This design was run with modified .lib files in place of the original ASAP7 PDK's. Gate delays, capacitances and power were changed (see the excerpt below), so these are not the results of the original ASAP7. The PDK's .lef, .gds and wire RC files are unchanged.

**src/rtl/mem_arb_pkg.sv**
```systemverilog
// Shared types and constants for the memory port arbiter.
//  state_e : arbiter sequencing states (idle, access in flight, done pulse)
//  owner_e : which pipeline stage owns the access in flight
//  Func3*  : cache access size encodings
package mem_arb_pkg;

  typedef enum logic [1:0] {
    StIdle,
    StIssue,
    StDone
  } state_e;

  typedef enum logic {
    OwnI,
    OwnD
  } owner_e;

  localparam logic [2:0] Func3Byte = 3'b000;
  localparam logic [2:0] Func3Half = 3'b001;
  localparam logic [2:0] Func3Word = 3'b010;

endpackage

```
**src/rtl/mem_arb_timer.sv**
```systemverilog
// Wait counter for one cache access.
//  clk         in  clock
//  reset       in  synchronous active-high reset
//  clr         in  force count to zero
//  en          in  count one cycle (saturates at TIMEOUT)
//  min_reached out count >= MIN_WAIT
//  timed_out   out count == TIMEOUT
module mem_arb_timer #(
  parameter int unsigned MIN_WAIT = 2,
  parameter int unsigned TIMEOUT  = 20
) (
  input  logic clk,
  input  logic reset,
  input  logic clr,
  input  logic en,
  output logic min_reached,
  output logic timed_out
);

  localparam int unsigned CntW = $clog2(TIMEOUT + 1);
  localparam logic [CntW-1:0] CntMax = CntW'(TIMEOUT);
  localparam logic [CntW-1:0] CntMin = CntW'(MIN_WAIT);

  logic [CntW-1:0] count_q;

  always_ff @(posedge clk) begin
    if (reset || clr) begin
      count_q <= '0;
    end else if (en && (count_q != CntMax)) begin
      count_q <= count_q + 1'b1;
    end
  end

  assign min_reached = (count_q >= CntMin);
  assign timed_out   = (count_q == CntMax);

endmodule

```
**src/rtl/mem_port_arbiter.sv**
```systemverilog
// Shares the single cache port between instruction fetch and load/store.
// Data wins by default; after MAX_D_STREAK consecutive data grants with a fetch
// pending, fetch is granted. Each access is held for at least MIN_WAIT cycles and
// completes on ~c_busy & (c_hit | store); TIMEOUT cycles without completion sets
// the sticky err and finishes the access with zero read data.
//  clk, reset                         clock, synchronous active-high reset
//  i_req/i_addr -> i_rdata/i_done     fetch side
//  d_req/d_we/d_addr/d_wdata/d_func3 -> d_rdata/d_done   load/store side
//  c_addr/c_wdata/c_we/c_func3 -> cache, c_rdata/c_hit/c_busy <- cache
//  stall_if, stall_mem                per-stage stalls (combinational)
//  err                                sticky timeout flag
module mem_port_arbiter
  import mem_arb_pkg::*;
#(
  parameter int unsigned MAX_D_STREAK = 4,
  parameter int unsigned MIN_WAIT     = 2,
  parameter int unsigned TIMEOUT      = 20
) (
  input  logic        clk,
  input  logic        reset,
  input  logic        i_req,
  input  logic [31:0] i_addr,
  output logic [31:0] i_rdata,
  output logic        i_done,
  input  logic        d_req,
  input  logic        d_we,
  input  logic [31:0] d_addr,
  input  logic [31:0] d_wdata,
  input  logic [2:0]  d_func3,
  output logic [31:0] d_rdata,
  output logic        d_done,
  output logic [31:0] c_addr,
  output logic [31:0] c_wdata,
  output logic        c_we,
  output logic [2:0]  c_func3,
  input  logic [31:0] c_rdata,
  input  logic        c_hit,
  input  logic        c_busy,
  output logic        stall_if,
  output logic        stall_mem,
  output logic        err
);

  localparam int unsigned StreakW = $clog2(MAX_D_STREAK + 1);
  localparam logic [StreakW-1:0] StreakMax = StreakW'(MAX_D_STREAK);

  state_e state_q, state_d;
  owner_e owner_q, owner_d;
  logic [StreakW-1:0] streak_q, streak_d;
  logic [31:0] c_addr_q, c_addr_d, c_wdata_q, c_wdata_d;
  logic [31:0] i_rdata_q, i_rdata_d, d_rdata_q, d_rdata_d;
  logic        c_we_q, c_we_d, i_done_q, i_done_d, d_done_q, d_done_d, err_q, err_d;
  logic [2:0]  c_func3_q, c_func3_d;
  logic        min_reached, timed_out, complete;
  logic [31:0] rdata_sel;

  // Counter idles at zero so a grant always starts from a cleared count.
  mem_arb_timer #(
    .MIN_WAIT (MIN_WAIT),
    .TIMEOUT  (TIMEOUT)
  ) u_timer (
    .clk         (clk),
    .reset       (reset),
    .clr         (state_q == StIdle),
    .en          (state_q == StIssue),
    .min_reached (min_reached),
    .timed_out   (timed_out)
  );

  // Stores do not need a hit; loads wait for the fill.
  assign complete  = min_reached && !c_busy && (c_hit || c_we_q);
  assign rdata_sel = complete ? c_rdata : '0;

  always_comb begin
    state_d   = state_q;
    owner_d   = owner_q;
    streak_d  = streak_q;
    c_addr_d  = c_addr_q;
    c_wdata_d = c_wdata_q;
    c_we_d    = c_we_q;
    c_func3_d = c_func3_q;
    i_rdata_d = i_rdata_q;
    d_rdata_d = d_rdata_q;
    i_done_d  = 1'b0;
    d_done_d  = 1'b0;
    err_d     = err_q;
    unique case (state_q)
      StIdle: begin
        if (i_req && (!d_req || (streak_q == StreakMax))) begin
          state_d   = StIssue;
          owner_d   = OwnI;
          c_addr_d  = i_addr;
          c_wdata_d = '0;
          c_we_d    = 1'b0;
          c_func3_d = Func3Word;
          streak_d  = '0;
        end else if (d_req) begin
          state_d   = StIssue;
          owner_d   = OwnD;
          c_addr_d  = d_addr;
          c_wdata_d = d_wdata;
          c_we_d    = d_we;
          c_func3_d = d_func3;
          // Streak only counts grants that actually made a fetch wait.
          if (!i_req) begin
            streak_d = '0;
          end else if (streak_q != StreakMax) begin
            streak_d = streak_q + 1'b1;
          end
        end else begin
          c_we_d = 1'b0;
        end
      end
      StIssue: begin
        if (complete || timed_out) begin
          if (!complete) begin
            err_d = 1'b1;
          end
          if (owner_q == OwnI) begin
            i_rdata_d = rdata_sel;
            i_done_d  = 1'b1;
          end else begin
            d_rdata_d = rdata_sel;
            d_done_d  = 1'b1;
          end
          c_we_d  = 1'b0;
          state_d = StDone;
        end
      end
      StDone: begin
        state_d = StIdle;
      end
      default: begin
        state_d = StIdle;
      end
    endcase
  end

  always_ff @(posedge clk) begin
    if (reset) begin
      state_q   <= StIdle;
      owner_q   <= OwnI;
      streak_q  <= '0;
      c_addr_q  <= '0;
      c_wdata_q <= '0;
      c_we_q    <= 1'b0;
      c_func3_q <= Func3Word;
      i_rdata_q <= '0;
      d_rdata_q <= '0;
      i_done_q  <= 1'b0;
      d_done_q  <= 1'b0;
      err_q     <= 1'b0;
    end else begin
      state_q   <= state_d;
      owner_q   <= owner_d;
      streak_q  <= streak_d;
      c_addr_q  <= c_addr_d;
      c_wdata_q <= c_wdata_d;
      c_we_q    <= c_we_d;
      c_func3_q <= c_func3_d;
      i_rdata_q <= i_rdata_d;
      d_rdata_q <= d_rdata_d;
      i_done_q  <= i_done_d;
      d_done_q  <= d_done_d;
      err_q     <= err_d;
    end
  end

  assign c_addr    = c_addr_q;
  assign c_wdata   = c_wdata_q;
  assign c_we      = c_we_q;
  assign c_func3   = c_func3_q;
  assign i_rdata   = i_rdata_q;
  assign d_rdata   = d_rdata_q;
  assign i_done    = i_done_q;
  assign d_done    = d_done_q;
  assign err       = err_q;
  assign stall_if  = i_req & ~i_done_q;
  assign stall_mem = d_req & ~d_done_q;

endmodule

```
**config.mk**
```make
export PLATFORM = asap7
export DESIGN_NAME = mem_port_arbiter
export DESIGN_NICKNAME = d
export VERILOG_FILES = /design/src/rtl/mem_arb_pkg.sv /design/src/rtl/mem_arb_timer.sv /design/src/rtl/mem_port_arbiter.sv
export SDC_FILE = /design/constraint.sdc
export NUM_CORES = 1
export LEC_CHECK = 0
export BUFFER_PORTS_ARGS = -buffer_cell BUFx2_ASAP7_75t_R
export CORE_MARGIN = 2.5
export CORE_UTILIZATION = 52
export CORNER = TC
export DETAILED_ROUTE_END_ITERATION = 8
export PLACE_DENSITY = 0.82
export SLEW_MARGIN = 0
export SYNTH_ARGS = -nofsm -noshare
export SYNTH_HDL_FRONTEND = slang
export SYNTH_SLANG_ARGS = --single-unit
export TC_NLDM_LIB_FILES = /design/modified/asap7sc7p5t_AO_RVT_TT_nldm_211120.lib /design/modified/asap7sc7p5t_INVBUF_RVT_TT_nldm_220122.lib /design/modified/asap7sc7p5t_OA_RVT_TT_nldm_211120.lib /design/modified/asap7sc7p5t_SIMPLE_RVT_TT_nldm_211120.lib /design/modified/asap7sc7p5t_SEQ_RVT_TT_nldm_220123.lib
```
**constraint.sdc**
```tcl
# times in ps, capacitances in fF
create_clock -name clk -period 320 [get_ports clk]
set_input_delay 16 -clock clk [delete_from_list [all_inputs] [get_ports clk]]
set_output_delay 16 -clock clk [all_outputs]
set_load 0.5 [all_outputs]
```
**asap7_excerpts/config.mk**
```make
# Some lines of asap7/config.mk
# The design's config.mk overrides what is set with ?=.
export DONT_USE_CELLS          = *x1p*_ASAP7* *xp*_ASAP7*
export DONT_USE_CELLS          += SDF* ICG*
export PLACE_DENSITY ?= 0.60
export MIN_ROUTING_LAYER       ?= M2
export MIN_CLK_ROUTING_LAYER   ?= M4
export MAX_ROUTING_LAYER       ?= M7
```
**asap7_excerpts/tech.lef**
```lef
# Some lines of asap7/lef/asap7_tech_1x_201209.lef
LAYER M1
  TYPE ROUTING ;
  DIRECTION VERTICAL ;
  PITCH 0.036 ;
  WIDTH 0.018 ;
END M1
LAYER M2
  TYPE ROUTING ;
  DIRECTION HORIZONTAL ;
  WIDTH 0.018 ;
  PITCH 0.045 0.036 ;
END M2
LAYER M3
  TYPE ROUTING ;
  DIRECTION VERTICAL ;
  PITCH 0.036 ;
  WIDTH 0.018 ;
END M3
LAYER M4
  TYPE ROUTING ;
  DIRECTION HORIZONTAL ;
  PITCH 0.048 ;
  WIDTH 0.024 ;
END M4
LAYER M5
  TYPE ROUTING ;
  DIRECTION VERTICAL ;
  PITCH 0.048 ;
  WIDTH 0.024 ;
END M5
LAYER M6
  TYPE ROUTING ;
  DIRECTION HORIZONTAL ;
  PITCH 0.064 ;
  WIDTH 0.032 ;
END M6
LAYER M7
  TYPE ROUTING ;
  DIRECTION VERTICAL ;
  PITCH 0.064 ;
  WIDTH 0.032 ;
  TYPE ROUTING ;
  DIRECTION VERTICAL ;
END M7
# Some lines of asap7/lef/asap7sc7p5t_28_R_1x_220121a.lef
SITE asap7sc7p5t
  CLASS CORE ;
  SIZE 0.054 BY 0.270 ;
END asap7sc7p5t
```
**asap7_excerpts/setRC.tcl**
```tcl
# Some lines of asap7/setRC.tcl
# kohm/um and fF/um, for estimates until the routed wires are extracted.
set_layer_rc -layer M2 -resistance 4.62311E-02 -capacitance 1.84542E-01
set_layer_rc -layer M3 -resistance 3.63251E-02 -capacitance 1.53955E-01
set_layer_rc -layer M4 -resistance 2.03083E-02 -capacitance 1.89434E-01
set_layer_rc -layer M5 -resistance 1.93005E-02 -capacitance 1.71593E-01
set_layer_rc -layer M6 -resistance 1.18619E-02 -capacitance 1.76146E-01
set_layer_rc -layer M7 -resistance 1.25311E-02 -capacitance 1.47030E-01
set_wire_rc -signal -resistance 3.23151E-02 -capacitance 1.73323E-01
set_wire_rc -clock -resistance 5.13971E-02 -capacitance 1.44549E-01
```
**asap7_excerpts/modified/cells.lib**
```liberty
/* modified .lib (not the original values) */
/* An excerpt, not the whole library; the values are the modified ones that the flow read. It holds,
   for a selection of cell families, the type with the most total area after synthesis (run 1). It
   also covers part of the worst setup path after layout (run 1). Delay tables are given for some
   arcs of that path, cut to the rows and columns near its slews and loads. Of an arc's conditions,
   only those that set its delay on the path are kept. Further tables are examples, with their first
   few index points only. All files have the units and conditions of the first. Other cells,
   attributes and tables are omitted. */
/* /design/modified/asap7sc7p5t_AO_RVT_TT_nldm_211120.lib (modified) */
library (asap7sc7p5t_AO_RVT_TT_nldm_211120) {
  delay_model : table_lookup;
  capacitive_load_unit (1,ff);
  leakage_power_unit : "1pW";
  time_unit : "1ps";
  voltage_unit : "1V";
  input_threshold_pct_fall : 50;
  input_threshold_pct_rise : 50;
  nom_voltage : 0.7;
  output_threshold_pct_fall : 50;
  output_threshold_pct_rise : 50;
  slew_lower_threshold_pct_fall : 10;
  slew_lower_threshold_pct_rise : 10;
  slew_upper_threshold_pct_fall : 90;
  slew_upper_threshold_pct_rise : 90;
  lu_table_template (delay_template_7x7_x1) {
    variable_1 : input_net_transition;
    variable_2 : total_output_net_capacitance;
  }
  cell (AO21x2_ASAP7_75t_R) {
    area : 0.10206;
    leakage_power () {
      value : 233.596;
    }
    pin (Y) {
      direction : output;
      function : "(A1 * A2) + (B)";
    }
    pin (A1) {
      direction : input;
      capacitance : 0.728804;
    }
    pin (A2) {
      direction : input;
      capacitance : 0.749058;
    }
    pin (B) {
      direction : input;
      capacitance : 0.749904;
    }
  }
  cell (AO32x2_ASAP7_75t_R) {
    area : 0.13122;
    pin (Y) {
      direction : output;
      function : "(A1 * A2 * A3) + (B1 * B2)";
      timing () {
        related_pin : "A3";
        timing_sense : positive_unate;
        timing_type : combinational;
        when : "(A1 * A2 * B1 * !B2)";
        cell_fall (delay_template_7x7_x1) {
          index_1 ("5, 10, 20");
          index_2 ("2.88, 5.76, 11.52");
          values ( \
            "51.3579, 59.4663, 73.0332", \
            "53.1405, 61.2485, 74.7604", \
            "56.4759, 64.578, 78.1519" \
          );
        }
      }
    }
    pin (A1) {
      direction : input;
      capacitance : 0.666003;
    }
    pin (A2) {
      direction : input;
      capacitance : 0.545819;
    }
    pin (A3) {
      direction : input;
      capacitance : 0.607833;
    }
    pin (B1) {
      direction : input;
      capacitance : 0.582248;
    }
    pin (B2) {
      direction : input;
      capacitance : 0.525761;
    }
  }
}
/* /design/modified/asap7sc7p5t_INVBUF_RVT_TT_nldm_220122.lib (modified) */
library (asap7sc7p5t_INVBUF_RVT_TT_nldm_211120) {
  lu_table_template (delay_template_7x7_x1) {
    variable_1 : input_net_transition;
    variable_2 : total_output_net_capacitance;
  }
  power_lut_template (power_template_7x7_x1) {
    variable_1 : input_transition_time;
    variable_2 : total_output_net_capacitance;
  }
  cell (BUFx24_ASAP7_75t_R) {
    area : 0.4374;
    pin (Y) {
      direction : output;
      function : "A";
      timing () {
        related_pin : "A";
        timing_sense : positive_unate;
        timing_type : combinational;
        cell_fall (delay_template_7x7_x1) {
          index_1 ("10, 20, 40, 80");
          index_2 ("92.16, 184.32");
          values ( \
            "37.0404, 51.1595", \
            "40.1433, 54.2106", \
            "46.3734, 60.3926", \
            "56.4607, 70.6362" \
          );
        }
      }
    }
    pin (A) {
      direction : input;
      capacitance : 2.86732;
    }
  }
  cell (BUFx2_ASAP7_75t_R) {
    area : 0.0729;
    leakage_power () {
      value : 156.89;
    }
    pin (Y) {
      direction : output;
      function : "A";
      timing () {
        related_pin : "A";
        timing_sense : positive_unate;
        timing_type : combinational;
        cell_fall (delay_template_7x7_x1) {
          index_1 ("5, 10");
          index_2 ("1.44, 2.88, 5.76");
          values ( \
            "15.6987, 18.29, 22.7634", \
            "17.1312, 19.741, 24.2149" \
          );
        }
      }
    }
    pin (A) {
      direction : input;
      capacitance : 0.65182;
    }
  }
  cell (INVx1_ASAP7_75t_R) {
    area : 0.04374;
    leakage_power () {
      value : 75.715;
    }
    pin (Y) {
      direction : output;
      function : "!A";
      timing () {
        related_pin : "A";
        timing_sense : negative_unate;
        timing_type : combinational;
        cell_rise (delay_template_7x7_x1) {
          index_1 ("5, 10");
          index_2 ("0.72, 1.44");
          values ( \
            "5.18036, 7.38094", \
            "6.52452, 8.71193" \
          );
        }
      }
      internal_power () {
        related_pin : "A";
        rise_power (power_template_7x7_x1) {
          index_1 ("5, 10, 20");
          index_2 ("0.72, 1.44");
          values ( \
            "0.0692983, 0.0711115", \
            "0.0662551, 0.0679657", \
            "0.065188, 0.0662693" \
          );
        }
      }
    }
    pin (A) {
      direction : input;
      capacitance : 0.874098;
    }
  }
}
/* /design/modified/asap7sc7p5t_OA_RVT_TT_nldm_211120.lib (modified) */
library (asap7sc7p5t_OA_RVT_TT_nldm_211120) {
  lu_table_template (delay_template_7x7_x1) {
    variable_1 : input_net_transition;
    variable_2 : total_output_net_capacitance;
  }
  cell (OA31x2_ASAP7_75t_R) {
    area : 0.2187;
    leakage_power () {
      value : 210.234;
    }
    pin (Y) {
      direction : output;
      function : "(A1 * B1) + (A2 * B1) + (A3 * B1)";
      timing () {
        related_pin : "A2";
        timing_sense : positive_unate;
        timing_type : combinational;
        cell_fall (delay_template_7x7_x1) {
          index_1 ("10, 20");
          index_2 ("1.44, 2.88");
          values ( \
            "19.3601, 22.0836", \
            "21.2401, 23.9589" \
          );
        }
      }
    }
    pin (A1) {
      direction : input;
      capacitance : 0.899391;
    }
    pin (A2) {
      direction : input;
      capacitance : 0.904043;
    }
    pin (A3) {
      direction : input;
      capacitance : 1.08491;
    }
    pin (B1) {
      direction : input;
      capacitance : 0.511836;
    }
  }
}
/* /design/modified/asap7sc7p5t_SIMPLE_RVT_TT_nldm_211120.lib (modified) */
library (asap7sc7p5t_SIMPLE_RVT_TT_nldm_211120) {
  lu_table_template (delay_template_7x7_x1) {
    variable_1 : input_net_transition;
    variable_2 : total_output_net_capacitance;
  }
  power_lut_template (power_template_7x7_x1) {
    variable_1 : input_transition_time;
    variable_2 : total_output_net_capacitance;
  }
  cell (AND2x2_ASAP7_75t_R) {
    area : 0.08748;
    pin (Y) {
      direction : output;
      function : "(A * B)";
      timing () {
        related_pin : "B";
        timing_sense : positive_unate;
        timing_type : combinational;
        cell_fall (delay_template_7x7_x1) {
          index_1 ("80, 160");
          index_2 ("1.44, 2.88");
          values ( \
            "39.133, 42.4725", \
            "51.6505, 55.3842" \
          );
        }
      }
    }
    pin (A) {
      direction : input;
      capacitance : 0.604158;
    }
    pin (B) {
      direction : input;
      capacitance : 0.657902;
    }
  }
  cell (AND4x1_ASAP7_75t_R) {
    area : 0.10206;
    leakage_power () {
      value : 81.9937;
    }
    pin (Y) {
      direction : output;
      function : "(A * B * C * D)";
    }
    pin (A) {
      direction : input;
      capacitance : 0.743275;
    }
    pin (B) {
      direction : input;
      capacitance : 0.690651;
    }
    pin (C) {
      direction : input;
      capacitance : 0.68663;
    }
    pin (D) {
      direction : input;
      capacitance : 0.709724;
    }
  }
  cell (NAND2x1_ASAP7_75t_R) {
    area : 0.08748;
    leakage_power () {
      value : 90.3231;
    }
    pin (Y) {
      direction : output;
      function : "(!A) + (!B)";
      timing () {
        related_pin : "A";
        timing_sense : negative_unate;
        timing_type : combinational;
        cell_rise (delay_template_7x7_x1) {
          index_1 ("5, 10");
          index_2 ("0.72, 1.44, 2.88");
          values ( \
            "10.2733, 13.2079, 18.9316", \
            "11.9716, 15.0025, 20.707" \
          );
        }
      }
    }
    pin (A) {
      direction : input;
      capacitance : 1.35655;
    }
    pin (B) {
      direction : input;
      capacitance : 1.35675;
    }
  }
  cell (NOR2x1_ASAP7_75t_R) {
    area : 0.08748;
    leakage_power () {
      value : 97.6547;
    }
    pin (Y) {
      direction : output;
      function : "(!A * !B)";
      timing () {
        related_pin : "A";
        timing_sense : negative_unate;
        timing_type : combinational;
        cell_rise (delay_template_7x7_x1) {
          index_1 ("5, 10, 20");
          index_2 ("0.72, 1.44, 2.88");
          values ( \
            "6.55228, 8.53302, 12.4351", \
            "7.6138, 9.61018, 13.5326", \
            "9.2992, 11.5207, 15.4641" \
          );
        }
      }
      internal_power () {
        related_pin : "B";
        rise_power (power_template_7x7_x1) {
          index_1 ("5, 10, 20");
          index_2 ("0.72, 1.44");
          values ( \
            "0.145972, 0.148833", \
            "0.141344, 0.145746", \
            "0.138166, 0.140512" \
          );
        }
      }
    }
    pin (A) {
      direction : input;
      capacitance : 1.48201;
    }
    pin (B) {
      direction : input;
      capacitance : 1.50543;
    }
  }
  cell (OR3x1_ASAP7_75t_R) {
    area : 0.08748;
    leakage_power () {
      value : 136.325;
    }
    pin (Y) {
      direction : output;
      function : "(A) + (B) + (C)";
      timing () {
        related_pin : "A";
        timing_sense : positive_unate;
        timing_type : combinational;
        cell_rise (delay_template_7x7_x1) {
          index_1 ("5, 10, 20");
          index_2 ("0.72, 1.44");
          values ( \
            "9.71243, 11.9464", \
            "10.9357, 13.1655", \
            "13.0344, 15.2696" \
          );
        }
      }
    }
    pin (A) {
      direction : input;
      capacitance : 0.709811;
    }
    pin (B) {
      direction : input;
      capacitance : 0.663674;
    }
    pin (C) {
      direction : input;
      capacitance : 0.664018;
    }
  }
  cell (XNOR2x2_ASAP7_75t_R) {
    area : 0.16038;
    leakage_power () {
      value : 160.845;
    }
    pin (Y) {
      direction : output;
      function : "(A * B) + (!A * !B)";
      timing () {
        related_pin : "A";
        timing_sense : positive_unate;
        timing_type : combinational;
        when : "B";
        cell_rise (delay_template_7x7_x1) {
          index_1 ("5, 10, 20");
          index_2 ("1.44, 2.88, 5.76");
          values ( \
            "19.8862, 23.2423, 29.0058", \
            "20.9348, 24.2904, 30.055", \
            "22.9763, 26.3209, 32.064" \
          );
        }
      }
    }
    pin (A) {
      direction : input;
      capacitance : 1.14773;
    }
    pin (B) {
      direction : input;
      capacitance : 1.10961;
    }
  }
}
/* /design/modified/asap7sc7p5t_SEQ_RVT_TT_nldm_220123.lib (modified) */
library (asap7sc7p5t_SEQ_RVT_TT_nldm_220123) {
  lu_table_template (delay_template_7x7) {
    variable_1 : input_net_transition;
    variable_2 : total_output_net_capacitance;
  }
  power_lut_template (passive_power_template_7x1) {
    variable_1 : input_transition_time;
  }
  cell (DFFHQNx1_ASAP7_75t_R) {
    area : 0.2916;
    leakage_power () {
      value : 268.792;
    }
    pin (QN) {
      direction : output;
      function : "IQN";
      timing () {
        related_pin : "CLK";
        timing_sense : non_unate;
        timing_type : rising_edge;
        cell_fall (delay_template_7x7) {
          index_1 ("10, 20, 40");
          index_2 ("2.88, 5.76");
          values ( \
            "55.2216, 66.5299", \
            "58.1984, 69.5095", \
            "63.3197, 74.6327" \
          );
        }
      }
    }
    pin (CLK) {
      direction : input;
      capacitance : 0.526957;
      internal_power () {
        when : "(!D * !QN)";
        fall_power (passive_power_template_7x1) {
          index_1 ("5, 10");
          values ( \
            "0.332825, 0.330835" \
          );
        }
      }
    }
    pin (D) {
      direction : input;
      capacitance : 0.620292;
    }
    ff (IQN,IQNN) {
      clocked_on : "CLK";
      next_state : "!D";
    }
  }
}
```
(results with the modified .lib)
Cells and area after synthesis (run 1), for the excerpt's cell types
Cells by type: DFFHQNx1 (count 146, area 42.574 µm²); NOR2x1 (count 101, area 8.835 µm²); INVx1 (count 178, area 7.786 µm²); OA31x2 (count 32, area 6.998 µm²); AND4x1 (count 68, area 6.940 µm²); AND2x2 (count 73, area 6.386 µm²); AO21x2 (count 58, area 5.919 µm²); BUFx2 (count 60, area 4.374 µm²); NAND2x1 (count 39, area 3.412 µm²); OR3x1 (count 4, area 0.350 µm²); XNOR2x2 (count 2, area 0.321 µm²); other types (16) (count 115, area 13.705 µm²); all cells (count 876, area 107.600 µm²).

Slew, load and delay along the final worst setup path (run 1)
Extracted parasitics: loads include the wires, and delays are computed at the effective capacitance, not at the whole load.

Path type: register to register. Launch clock arrival: 74.8 ps.

Arcs: DFFHQNx1 (arc CLK to QN, edges rise to fall, wire delay to the input 0.0 ps, slew at the input 14.0 ps, fanout 5, output load 5.16 fF, arc delay 65.2 ps); AND2x2 (arc A to Y, edges fall to fall, wire delay to the input 0.2 ps, slew at the input 46.8 ps, fanout 1, output load 0.65 fF, arc delay 31.3 ps); AO32x2 (arc A3 to Y, edges fall to fall, wire delay to the input 0.0 ps, slew at the input 8.4 ps, fanout 1, output load 2.96 fF, arc delay 52.7 ps); BUFx24 (arc A to Y, edges fall to fall, wire delay to the input 0.2 ps, slew at the input 24.9 ps, fanout 102, output load 121.59 fF, arc delay 36.5 ps); AND2x2 (arc B to Y, edges fall to fall, wire delay to the input 34.0 ps, slew at the input 117.2 ps, fanout 1, output load 1.19 fF, arc delay 44.3 ps); OA31x2 (arc A2 to Y, edges fall to fall, wire delay to the input 0.1 ps, slew at the input 12.7 ps, fanout 1, output load 0.99 fF, arc delay 19.0 ps); BUFx2 (arc A to Y, edges fall to fall, wire delay to the input 0.1 ps, slew at the input 8.9 ps, fanout 1, output load 0.83 fF, arc delay 15.7 ps).

Arrival: 374.4 ps. Required time: 391.4 ps. Setup slack: 17.0 ps.

(results with the modified .lib)
==> results.txt, run 1 <==
- The run finished with clean final reports.
* Startpoint of the lowest-slack register-to-register path: streak_q[0]$_SDFFE_PP0P_
* Peak VDD IR: approximately 0.0036 V
* Area growth syn-to-layout: 42.59%
- Final core utilization: 0.7636
- Clock latency on the worst-skew pair, taken at its later pin, is 75 ps.
- Area of the mapped netlist: between 100 and 150 um2
- The routed layout has 10020 vias.
- Summed negative setup slack over all endpoints: 0 ps
- Clock-pin slew was measured on the worst setup and hold paths at approximately 15 ps.
- The endpoint identified for the worst register-to-register timing path is c_addr[30]$_SDFFE_PP0P_.
- Largest cells by area after synthesis: DFFHQNx1_ASAP7_75t_R (40%), NOR2x1_ASAP7_75t_R (8.2%), INVx1_ASAP7_75t_R (7.2%)
- Minimum clock period after layout: 303.0 ps
- The core region is 200.9 um2.
- A synthesized cell averages ~0.12 um2.
* Sort of element at the start of the critical path: register
* Netlist cell types: 27
* Complex-gate fraction of the synthesized area: 0.2240
- The slowest stage of the critical path belongs to the cell DFFHQNx1_ASAP7_75t_R.
* Crit-path max FO: ~100
- Nets: about 1500
* Number of clock sinks: between 100 and 150
- In this run, the number of DRC markers left after iteration 0 of detailed routing was approximately 230.
- R2R depth: 6
* Clock tree from TritonCTS: built
- Setup violations remaining at the end of the flow were counted as 0.
- Count of input and output buffers: roughly 270
- Number of flip-flops and latches in the synthesized netlist: ~150
* Fmax achieved: between 3000 and 4000 MHz
* Areal power density over the cells: 6749 nW/um2
- For this design the top-level I/O count stands at approximately 280.
* Top-area cell type share of the netlist area: 0.3957
* Leftover overflow at the end of global routing: 0
* Required time worst endpoint: 391 ps
- Clock buffer count from CTS: 17
- At the worst endpoint, the arrival time is between 300 and 400 ps.
- For this run, design rule violations remaining after detail routing come to 0.
* Placed wire-length estimate: between 2000 and 2500 um
- In this run, placement finished with an instance count of ~1200.
* Tot Pwr: 1035 uW
- Worst clock skew: about 4.8 ps
- Sorting the synthesized cells by how often they occur yields INVx1_ASAP7_75t_R (178), DFFHQNx1_ASAP7_75t_R (146), NOR2x1_ASAP7_75t_R (101), AND2x2_ASAP7_75t_R (73), AND4x1_ASAP7_75t_R (68).
* Minimum setup slack among reg-to-reg paths: 17 ps
- Of the total synthesized cell area, the portion taken by full adders, half adders and majority gates is 0.
* Diode count: 0
* Largest net degree at the start of global routing: 103
* Root Buffer: BUFx4_ASAP7_75t_R
- Total length of routed wires: between 3000 and 4000 um
- By area, the combinational part of the netlist is dominated by simple AND/OR/NAND/NOR gates.
* Synthesis warning total: 1
- Vertical extent of the die: 19.38 um
* Worst slew slack as a fraction of its limit: 0.1928
- INVx1_ASAP7_75t_R is the most common cell in the netlist.
- Synthesis produced a netlist whose cell count is ~880.
- Hold wc startpoint: i_addr[4]
* Pins over their slew limit: 0
- Final Cell Area: 153.4 um2
- Number of nets with antenna violations after detailed routing: 0
- The number of hold-slack violations in the final timing report is 0.
- Crit path kind: register to register
* Hold Crit Depth: 5
- In this run the worst setup path begins at streak_q[0]$_SDFFE_PP0P_.
* Die X: between 15 and 20 um
* Hold EP: c_addr[4]$_SDFFE_PP0P_
* Setup repair after global routing missed its margin: false
- Of the total synthesized cell area, the portion taken by AND, OR, NAND and NOR gates is 0.2512.
- Vias per Instance: about 6.6
- The most used flip-flop cell after synthesis is DFFHQNx1_ASAP7_75t_R.
- After detailed placement, the total cell area comes to 127.8 um2.
* Number of maximum-capacitance constraint violations: 0
* Leakage power of the design: 0.1684 uW
- Wire length of the first global-routing pass: approximately 5000 um
* Cell chain of the critical path: AND2x2 > AO32x2 > BUFx24 > AND2x2 > OA31x2 > BUFx2
- GPL Wtd Cong: 0.5588
* Fraction of layout instances using a drive strength above 1: 0.5812
- Sequential share of the synthesized area: 0.3957
* HP Class: primary input to register
- In this design, the stage delay of the slowest critical-path cell is roughly 65 ps.
* Async set-or-reset flop fraction in the synthesized netlist: 0
- After clock tree synthesis, the setup repair step added 0 buffers.
* Starting Density: 0.5356
- Top cell by count, worst path: AND2x2_ASAP7_75t_R
- Buffers from clock root to sink, at most: 2
* Non-Filler Instances: ~1500
- Via count of the first global-routing pass: ~9400
* GRT Util Overall: 0.1030
* Net Count, Synth: between 1000 and 1500
- Site row count: 52
- First drt pass iteration count: 4
- Share of the clock period used by the worst path: 0.9468
* Endpoint kind of the worst setup timing path: register
* Actual transition at the worst max-transition pin: between 200 and 300 ps
- Summed over all instances, the cell type with the most area after synthesis is DFFHQNx1_ASAP7_75t_R.
- Of the total synthesized cell area, the portion taken by XOR and XNOR cells is 0.004472.
- DIE AREA: 375.7 um2
- In this run the number of H-tree levels came out at 4.
- Dividing the detail-routed wire length by the instance count gives around 2.3 um.
## flip-flops by register name, indices dropped and copies added, names as in the netlist
register and flops:
c_addr 32, u_timer.count_q 5, i_done 1, c_we 1, c_func3 3, d_rdata 32, err 1, streak_q 3
state_q 2, owner_q 1, d_done 1, i_rdata 32, c_wdata 32
## placed cells by master, fill, tap and decap left out, types with 6 or more instances in the layout
cell type,Yosys,final
OAI22x1_ASAP7_75t_R,34,34
INVx3_ASAP7_75t_R,0,7
AND3x1_ASAP7_75t_R,8,8
AO21x2_ASAP7_75t_R,58,58
INVx4_ASAP7_75t_R,0,6
AO21x1_ASAP7_75t_R,7,7
BUFx2_ASAP7_75t_R,60,562
AND4x1_ASAP7_75t_R,68,68
AND2x2_ASAP7_75t_R,73,73
BUFx6f_ASAP7_75t_R,7,8
NOR2x1_ASAP7_75t_R,101,101
BUFx3_ASAP7_75t_R,0,12
NAND2x1_ASAP7_75t_R,39,39
INVx1_ASAP7_75t_R,178,177
BUFx10_ASAP7_75t_R,0,17
DFFHQNx1_ASAP7_75t_R,146,146
OA31x2_ASAP7_75t_R,32,32
OA21x2_ASAP7_75t_R,39,39
## how the worst max path moves through the flow
stage / end / slack, ps / cells after the start
2_1_floorplan: d_rdata[22]$_SDFFE_PP0P_ / 53 / 6
3_3_place_gp: d_rdata[5]$_SDFFE_PP0P_ / 53 / 5
3_5_place_dp: i_rdata[7]$_SDFFE_PP0P_ / 50 / 5
4_1_cts: c_addr[26]$_SDFFE_PP0P_ / 42 / 6
5_1_grt: c_addr[30]$_SDFFE_PP0P_ / 2 / 6
6_report: c_addr[30]$_SDFFE_PP0P_ / 17 / 6
## metrics by stage
step | setup slack [ps] | hold slack [ps]
final | 17.03 | 4.469
after global routing | 2.261 | 1.515
after CTS | 41.61 | -20.58
after detailed placement | 49.95 | 51.22
after global placement | 53.06 | 50.85
after floorplan | 52.69 | 35.91
## critical path, delay by kind of cell (launching register included)
family          cells  cell delay (ps)
flops               1               65
compound gates      2               72
buf+inv             2               52
simple gates        2               76
## layout make-up
cell class,instances,area (um2)
clock buffers,17,3.368
clock inverters,15,1.181
fillers,826,47.49
inverters,178,7.815
multi-input cells,483,51.63
flip-flops and latches,146,42.57
well taps,104,3.033
repair buffers,584,43.83
## routing by layer
| metal | GRT usage | routed length [um] |
|---|---|---|
| M7 | 0 | 0 |
| M6 | 0 | 0 |
| M5 | 0.04924 | 249 |
| M4 | 0.05817 | 481 |
| M3 | 0.2077 | 1734 |
| M2 | 0.1894 | 1052 |
## kinds of logic (layout without fill, tap and decap cells)
logic type / after synthesis / count (layout)
AO/OA/AOI/OAI: 183 / 183
XOR/XNOR: 3 / 3
flip-flops: 146 / 146
AND/OR/NAND/NOR: 297 / 297
buffers and inverters: 247 / 794
## what timing repair did
action                    CTS  global route
hold buffers              249            40
hold endpoints to repair  133            39
resized for setup           0             0
## power by group
group | switching (uW) | total (uW) | internal (uW)
logic | 155 | 272 | 117
registers | 16.0 | 348 | 332
clock network | 269 | 415 | 146
Note: power is estimated with default switching activity, not from simulation.
==> inputs of run 2 (changes only) <==
RECOVER_POWER = 100   (was default)
(results with the modified .lib)
==> run 2 against run 1 <==
Effect of this change:
- clock power about the same
- wire length hardly changed
- clock-buffer cell count stayed put
- critical endpoint unchanged
- combinational power is essentially flat
- maximum frequency barely moved
- register-to-register slack about the same
- global-route usage did not move
- worst setup slack improved by 0.051 ps
- worst hold slack better by 0.16 ps
- cell area about the same
==> results.txt, run 2 (synthesis results as in run 1) <==
- Comb power frac: 0.262 (about the same)
* Largest net degree at the start of global routing: 103 (unchanged)
* Site row count: 52 (unchanged)
- The detailed-route DRC error count is 0 (unchanged).
* Placed Instance Area: 127.8 um2 (unchanged)
- The switching power came to 439.4 uW (about the same).
- The quantity of I/O buffers inserted on ports is 274 (unchanged).
- Worst clock skew: 4.792 ps (+0.02019 ps)
- Count of endpoints failing setup in the final report: 0 (unchanged)
- The signal arrival time at the worst endpoint was 374 ps (about the same).
* First drt pass iteration count: 4 (unchanged)
- CTS hold repair buffers: 249 (unchanged)
- The number of global-route vias before repair came to 9398 (unchanged).
- The area enclosed by the die boundary was 375.7 um2 (unchanged).
- The sequential group share of total power was 0.336 (about the same).
- The post-route core utilization is 0.7629 (about the same).
- The count of nets left with antenna violations after detail routing was 0 (unchanged).
- Sort of element at the start of the critical path: register
* Top cell by count, worst path: AND2x2_ASAP7_75t_R
- The number of hold-slack violations in the final timing report is 0 (unchanged).
* Leftover overflow at the end of global routing: 0 (unchanged)
* Die X: 19.38 um (unchanged)
- Overall via count from detail_route: 10050 (+0.33%)
- Actual transition at the worst max-transition pin: 258.9 ps (+0.5449 ps)
* HP Class: primary input to register
* GRT Util Overall: 0.1030 (unchanged)
* Worst slew slack as a fraction of its limit: 0.1911 (-0.001703)
* Fmax achieved: 3301 MHz (about the same)
* Starting Density: 0.5356 (unchanged)
* Number of clock sinks: 146 (unchanged)
- The total of max-cap violations was 0 (unchanged).
- Setup repair after global routing missed its margin: false
- The worst setup path is captured at a register.
- Final Cell Area: 153.3 um2 (about the same)
- GPL Wtd Cong: 0.5588 (unchanged)
* Buffer count from post-CTS setup fixing: 0 (unchanged)
- Drt wl/cell: 2.306 um (about the same)
- The maximum buffer depth of the clock tree came to 2 (unchanged).
* Non-Filler Instances: 1527 (unchanged)
- The number of clock buffers inserted by TritonCTS came to 17 (unchanged).
- TritonCTS built the clock tree.
* Run status: finished clean
* Areal power density over the cells: 6752 nW/um2 (about the same)
- The leakage power of the design was 0.1679 uW (-0.33%).
- The number of design-rule violations left by the first detailed-router iteration came to 226 (-0.88%).
* Root Buffer: BUFx4_ASAP7_75t_R
* Quantity of gates resized following cts: 0 (unchanged)
- Power share of the clock group: 0.401 (about the same)
- The first-pass GRT wire length came to 4997 um (unchanged).
- The net count of the finished layout is 1548 (unchanged).
- Peak VDD IR: 0.003571 V (about the same)
* Total length of routed wires: 3521 um (about the same)
- Most common cell after layout, fill and taps aside: BUFx2_ASAP7_75t_R
* Placed wire-length estimate: 2103 um (unchanged)
* Fraction of layout instances using a drive strength above 1: 0.5812 (unchanged)
* Clock latency on the worst-skew pair: 75 ps (about the same)
- The relative area change from synthesis to final layout came to 42.45% (about the same).
- In the layout the commonest cells are BUFx2_ASAP7_75t_R (568), INVx1_ASAP7_75t_R (177), DFFHQNx1_ASAP7_75t_R (146), NOR2x1_ASAP7_75t_R (101), AND2x2_ASAP7_75t_R (73).
- Switching power as a share of total power: 0.4245 (about the same)
* Diode count: 0 (unchanged)
- The vertical extent of the die is 19.38 um (unchanged).
* Summed negative setup slack over all endpoints: 0 ps (unchanged)
* Library cell contributing the largest single delay on the critical path: DFFHQNx1_ASAP7_75t_R
* Vias per Instance: 6.582 (+0.33%)
- The clock-pin slew reported for the worst setup and hold paths after clock tree synthesis is 15 ps (about the same).
- The share of the clock period used by the worst path after layout is 0.9466 (about the same).
- The peak per-stage delay on the critical path was 65 ps (about the same).
- The worst setup path is of the register to register kind.
- The total internal power came to 595.5 uW (about the same).
* Pins over their slew limit: 0 (unchanged)
- The number of primary I/O pins is 275 (unchanged).
- The peak fanout along the critical path came to 102 (unchanged).
- The clock period minus final worst setup slack is 302.9 ps (-0.05140 ps).
- Cell chain of the critical path: AND2x2 > AO32x2 > BUFx24 > AND2x2 > OA31x2 > BUFx2
- Required time worst endpoint: 391 ps (about the same)
- Number of placed instances, taps included: 1206 (unchanged)
- Standard cell core area: 200.9 um2 (unchanged)
- Deepest level of the CTS H-tree: 4 (unchanged)
## run 2: final cells by class
class,instances,area (um2)
Inverter,178,7.815
Multi-Input combinational cell,483,51.63
Clock buffer,17,3.368
Fill cell,829,47.63
Timing Repair Buffer,584,43.68
Tap cell,104,3.033
Sequential cell,146,42.57
Clock inverter,15,1.181
## run 2: through the flow
| step | hold WS, ps | power [uW] | setup slack [ps] |
|---|---|---|---|
| floorplan | 35.91 | 509.2 | 52.69 |
| detailed placement | 51.22 | 568.8 | 49.95 |
| CTS | -20.58 | 1018 | 41.61 |
| finish | 4.632 | 1035 | 17.08 |
| global route | 1.515 | 1062 | 2.261 |
| global placement | 50.85 | 567.0 | 53.06 |
## run 2: power groups by stage
| stage | clock network (uW) | registers (uW) | logic [uW] |
|---|---|---|---|
| 6_report | 415 | 348 | 271 |
| 5_1_grt | 431 | 349 | 282 |
| 4_1_cts | 414 | 347 | 256 |
| 3_5_place_dp | 0 | 356 | 213 |
| 3_3_place_gp | 0 | 356 | 211 |
| 2_1_floorplan | 0 | 355 | 155 |
## run 2: worst paths after layout
path / slack (ps) / start / cells past startpoint / end
max reg2reg: 17 / streak_q[0]$_SDFFE_PP0P_ / 6 / c_addr[30]$_SDFFE_PP0P_
max: 17 / streak_q[0]$_SDFFE_PP0P_ / 6 / c_addr[30]$_SDFFE_PP0P_
min reg2reg: 57 / err$_SDFFE_PP0P_ / 1 / err$_SDFFE_PP0P_
min: 5 / i_addr[4] / 5 / c_addr[4]$_SDFFE_PP0P_
## run 2: layer usage
layer,part of all wire,global-route usage,routed length (um),vias to the layer above
M2,0.30,0.1894,1053,5202
M3,0.49,0.2077,1737,786
M7,0,0,0,-
M6,0,0,0,0
M4,0.14,0.05817,481,190
M1,-,-,-,3871
M5,0.071,0.04924,249,2
## run 2: worst max-delay path: cells and delay by family (launching register included)
kind / cells / cell delay, ps
AND/OR/NAND/NOR: 2 / 76
flip-flops: 1 / 65
AO/OA/AOI/OAI: 2 / 72
buffers and inverters: 2 / 52
